## config.mk

```make
export PLATFORM = asap7
export DESIGN_NAME = vec_writeback
export DESIGN_NICKNAME = d
export VERILOG_FILES = /design/src/rtl/vec_pkg.sv /design/src/rtl/vec_writeback.sv
export SDC_FILE = /design/constraint.sdc
export NUM_CORES = 2
export LEC_CHECK = 0
export BUFFER_PORTS_ARGS = -buffer_cell BUFx2_ASAP7_75t_R
export CAP_MARGIN = 0
export CORE_AREA = 2 2 51.5 51.7
export CORNER = WC
export CTS_BUF_LIST = BUFx8_ASAP7_75t_R
export DETAILED_ROUTE_END_ITERATION = 8
export DIE_AREA = 0 0 53.5 53.7
export SYNTH_ARGS = -nofsm -noshare
export SYNTH_HDL_FRONTEND = slang
export SYNTH_SLANG_ARGS = --single-unit
```

## constraint.sdc

```tcl
# times in ps, capacitances in fF
create_clock -name clk -period 611 [get_ports clk]
set_input_delay 152.75 -clock clk [delete_from_list [all_inputs] [get_ports clk]]
set_output_delay 152.75 -clock clk [all_outputs]
set_load 2 [all_outputs]
```

## src/rtl/vec_pkg.sv

```systemverilog
// Shared vector-datapath definitions.
// Holds the register width and register-address width that the ALU, the
// register file and the writeback stage must agree on. It also holds the
// retired-counter width and the writeback FSM state type.
package vec_pkg;

    localparam int DATA_W     = 512;  // one vector register / one ALU result half
    localparam int REG_ADDR_W = 3;    // 8 vector registers
    localparam int CNT_W      = 16;   // retired-instruction counter width

    typedef enum logic [1:0] {
        IDLE     = 2'd0,
        CAPTURE  = 2'd1,
        WRITE_LO = 2'd2,
        WRITE_HI = 2'd3
    } wb_state_e;

endpackage

```

## src/rtl/vec_writeback.sv

```systemverilog
// vec_writeback: vector writeback stage directly downstream of the vector ALU.
//
// An accepted issue is latched in IDLE. In CAPTURE the ALU result halves
// (A3 low, A4 high) are registered. The result is then written to the
// register file as one beat (add) or two beats (mul: lo -> rd, hi -> rd+1).
// While a result is pending, issue_ready is low so the ALU is not re-triggered.
//
// Ports
//   clk, reset        : single clock, synchronous active-high reset
//   issue_valid/_mul/_rd, issue_ready : issue side (ready only in IDLE)
//   A3, A4            : ALU result low/high half, valid in the CAPTURE cycle
//   wb_valid/wb_ready, wb_addr, wb_data : register-file write port
//   retired           : count of fully written-back instructions (wraps)
//   busy              : FSM not in IDLE
//   dbg_state         : current FSM state, for observation
//
// Handshake: a beat transfers on a cycle where wb_valid && wb_ready.
// Once wb_valid rises, wb_addr/wb_data are held until that transfer.
// wb_valid only falls after a transfer, or on reset.
// The wb_* outputs are decoded from registered state only; wb_ready steers
// only the next state.
module vec_writeback
    import vec_pkg::*;
(
    input  logic                  clk,
    input  logic                  reset,
    input  logic                  issue_valid,
    input  logic                  issue_mul,
    input  logic [REG_ADDR_W-1:0] issue_rd,
    output logic                  issue_ready,
    input  logic [DATA_W-1:0]     A3,
    input  logic [DATA_W-1:0]     A4,
    output logic                  wb_valid,
    input  logic                  wb_ready,
    output logic [REG_ADDR_W-1:0] wb_addr,
    output logic [DATA_W-1:0]     wb_data,
    output logic [CNT_W-1:0]      retired,
    output logic                  busy,
    output wb_state_e             dbg_state
);

    wb_state_e             r_state;
    wb_state_e             w_next_state;
    logic                  r_mul;
    logic [REG_ADDR_W-1:0] r_rd;
    logic [DATA_W-1:0]     r_lo_buf;
    logic [DATA_W-1:0]     r_hi_buf;  // for add this is just the carry-out, never written
    logic [CNT_W-1:0]      r_retired;
    logic                  w_accept;
    logic                  w_retire;
    logic [REG_ADDR_W-1:0] w_rd_hi;

    // Second mul beat targets rd+1; truncation makes register 7 wrap to 0.
    assign w_rd_hi = r_rd + 1'b1;

    always_ff @(posedge clk) begin
        if (reset) begin
            r_state <= IDLE;
        end else begin
            r_state <= w_next_state;
        end
    end

    always_comb begin
        w_next_state = r_state;
        issue_ready  = 1'b0;
        wb_valid     = 1'b0;
        wb_addr      = '0;
        wb_data      = '0;
        w_accept     = 1'b0;
        w_retire     = 1'b0;
        case (r_state)
            IDLE: begin
                issue_ready = 1'b1;
                if (issue_valid) begin
                    w_accept     = 1'b1;
                    w_next_state = CAPTURE;
                end
            end
            CAPTURE: begin
                w_next_state = WRITE_LO;
            end
            WRITE_LO: begin
                wb_valid = 1'b1;
                wb_addr  = r_rd;
                wb_data  = r_lo_buf;
                if (wb_ready) begin
                    if (r_mul) begin
                        w_next_state = WRITE_HI;
                    end else begin
                        w_retire     = 1'b1;
                        w_next_state = IDLE;
                    end
                end
            end
            WRITE_HI: begin
                wb_valid = 1'b1;
                wb_addr  = w_rd_hi;
                wb_data  = r_hi_buf;
                if (wb_ready) begin
                    w_retire     = 1'b1;
                    w_next_state = IDLE;
                end
            end
            default: begin
                w_next_state = IDLE;
            end
        endcase
    end

    always_ff @(posedge clk) begin
        if (reset) begin
            r_mul     <= 1'b0;
            r_rd      <= '0;
            r_lo_buf  <= '0;
            r_hi_buf  <= '0;
            r_retired <= '0;
        end else begin
            if (w_accept) begin
                r_mul <= issue_mul;
                r_rd  <= issue_rd;
            end
            // The ALU result of the issue cycle is presented one cycle later.
            if (r_state == CAPTURE) begin
                r_lo_buf <= A3;
                r_hi_buf <= A4;
            end
            if (w_retire) begin
                r_retired <= r_retired + 1'b1;
            end
        end
    end

    assign retired   = r_retired;
    assign busy      = (r_state != IDLE);
    assign dbg_state = r_state;

endmodule

```

==> qor.yml <==
yosys:
  syn_avg_cell_area_um2: 0.1175
  synthArstFlopShare_pct: 0
  synth.yosys.seq_area_share_pct: 37.92
  synth_cells: 6845
  syn_nets: 7877
  netlist_area_um2: 804.4
  ys_types: 22
  yosysWarnings: 1
  synth-seq-cells: 1046
  synth-main-ff-cell: "DFFHQNx1"
route:
  avgViaCountPerCell: 8.378
  dr_wl_m4_um: 5832
  vias: 60900
  wire_per_inst_um: 4.438
  wl_um: 32260
  wl_m2_um: 9771
  drt-pass1-iter-count: 7
  drtIter0Drc: 1888
  antenna_left: 0
  drc_errors: 0
  m3_length_um: 13140
sta:
  setup_tns_ps: -41362
  finalCritPeriodShare_pct: 119.4
  fmax_mhz: 1371
  setup_violations: 555
  setup_ws_ps: -118.3
  skew_ps: 10.95
  fin_crit_ps: 729.3
  rsz0062_at_grt: "yes"
  max_slew_margin_pct: 9.126
  hold_viol: 0
  tightest_slew_ps: 290.8
  drv_slew: 0
clock_tree:
  htreeDepth: 4
  cts_buffers: 140
  insertion_delay_ps: 157
  cts_sinks: 1046
  cts_tree: "built"
  clockRootBuffer: "BUFx8"
  clk_pin_slew_ps: 24
  ctsLongestPathBuffers: 3
pwr:
  max-vdd-ir-drop_mv: 2.244
  p_leak_nw: 12020
  powerDensity_nw_per_um2: 5045
  totalPowerFinal_mw: 4.354
hold_path:
  hold_path.class: "in -> reg"
global_routing:
  grt_overflow: 0
  track_usage_pct: 12.66
  grt_max_degree: 101
  grt_pass1_vias: 52320
  grt_pass1_wl_um: 41670
run:
  cap_violations: 0
setup_path:
  critical_path_class: "reg -> out"
  end_kind: "output pin"
  cp.arrival_ps: 577
  worstPathMaxFanout: 10
  cpMaxStageDelayCell: "DFFHQNx3"
  cp.required_ps: 458
  cp-start-kind: "flip-flop"
  path_cells: "BUFx12f > BUFx6f > BUFx16f > BUFx12f > NAND2x1 > OA211x2 > BUFx6f"
  cpPeakStageDelay_ps: 124
floorplanning:
  core_um2: 2441
  pin_count: 1568
  die_h_um: 53.70
  fp-row-count: 183
  dieArea_um2: 2873
  dieWidth_um: 53.50
  start_util_pct: 32.95
placed_design:
  placed_area_um2: 799.7
  gp_congestion: 0.6829
  portBuffers: 1567
  place_ws_ps: 32.63
  place_hpwl_um: 25180
layout:
  final_util_pct: 35.35
  antenna_cells: 0
  nNetsFinal: 7741
  fin_area_um2: 863.0
  area_growth_pct: 7.292
  drive_gt1_share_pct: 53.75
run_status:
  status: "finished with violations"
  violations: "setup timing"
-- power by group --
| group | total (mW) | internal (mW) | switching, mW |
|---|---|---|---|
| logic | 1.04 | 0.534 | 0.497 |
| registers | 1.94 | 1.83 | 0.102 |
| clock network | 1.38 | 0.745 | 0.630 |
-- registers in the layout, indices dropped and copies added (netlist names) --
| signal | cells |
|---|---|
| r_hi_buf | 512 |
| r_lo_buf | 512 |
| retired | 16 |
| r_rd | 3 |
| dbg_state | 2 |
| r_mul | 1 |
-- stage by stage --
step / cells / hold WS [ps]
global route: 7269 / 13.50
detailed placement: 6959 / 105.4
global placement: 6959 / 102.8
CTS: 7227 / 9.282
finish: 7269 / 37.76
floorplan: 6845 / 99.33
-- worst max-delay path, delay by kind of cell, from the launching register on --
kind	cells	cell delay, ps
compound gates	1	53
flops	1	124
buf+inv	5	188
simple gates	1	19
-- logic make-up after synthesis --
family,Yosys count,synth area share (%)
flops,1046,37.92
compound gates,2065,28.09
simple gates,1079,11.75
buf+inv,2648,22.10
xor+xnor,7,0.1396
-- timing repair --
item | in CTS | in global routing
setup buffers | 9 | 20
endpoints found under the hold margin | 1 | 0
gates cloned | 14 | 23
hold buffers | 1 | 0
pin swaps | 20 | 93
endpoints found under the setup margin | 520 | 579
gates resized for setup | 206 | 332
-- worst paths after layout --
check | slack [ps] | startpoint | endpoint | cells after the start
hold / removal | 38 | A4[33] | r_hi_buf[33]$_SDFFE_PP0P_ | 2
setup / recovery | -118 | dbg_state[0]$_SDFFE_PP0P_ | wb_data[322] | 7
setup reg to reg | -18 | dbg_state[0]$_SDFFE_PP0P_ | r_hi_buf[429]$_SDFFE_PP0P_ | 7
hold reg to reg | 107 | retired[2]$_SDFFE_PP0P_ | retired[2]$_SDFFE_PP0P_ | 2
-- placed cells by master (no fill, tap or decap), types with 3 or more instances in the layout --
cell / n
OA211x2: 1540
OAI21x1: 8
AND3x1: 13
XNOR2x2: 5
NAND2x2: 64
OR2x2: 3
BUFx16f: 8
CKINVDCx6p67: 4
OR4x1: 4
DFFHQNx1: 1044
BUFx3: 74
INVx6: 3
INVx4: 7
BUFx12f: 50
INVx3: 6
AND2x2: 8
INVx1: 580
BUFx4: 8
BUFx6f: 170
OR3x1: 16
NAND2x1: 969
AO21x1: 514
BUFx2: 1487
INVx2: 9
BUFx5: 24
BUFx4f: 11
BUFx8: 168
-- synthesized netlist by cell type (all sizes together), types with 4 or more instances --
library cell	number	area [um^2]
NAND2	1033	90.43
XNOR2	5	0.8019
AO21	514	44.96
OR4	4	0.4082
BUF	2114	154.4
INV	534	23.37
OAI21	8	0.9331
AND2	8	0.6998
OA211	1540	179.6
DFFHQN	1046	305.0
OR3	16	1.400
AND3	13	1.137
-- area by class of cell --
type	instances	area [um^2]
sequential	1046	305.1
tap	458	13.36
multi-input combinational	3151	325.3
timing repair buffer	1836	161.0
fill	11430	1578
clock inverter	78	5.686
inverter	534	23.58
clock buffer	166	29.04
-- per-layer routing --
metal | GRT usage (%) | part of all wire, % | vias up
M1 | - | - | 21360
M2 | 23.30 | 30 | 32690
M3 | 21.78 | 41 | 5378
M4 | 10.23 | 18 | 1422
M5 | 7.839 | 11 | 30
M6 | 0 | 0.025 | 16
M7 | 0.3184 | 0.29 | -
(Power assumes the default switching activity.)
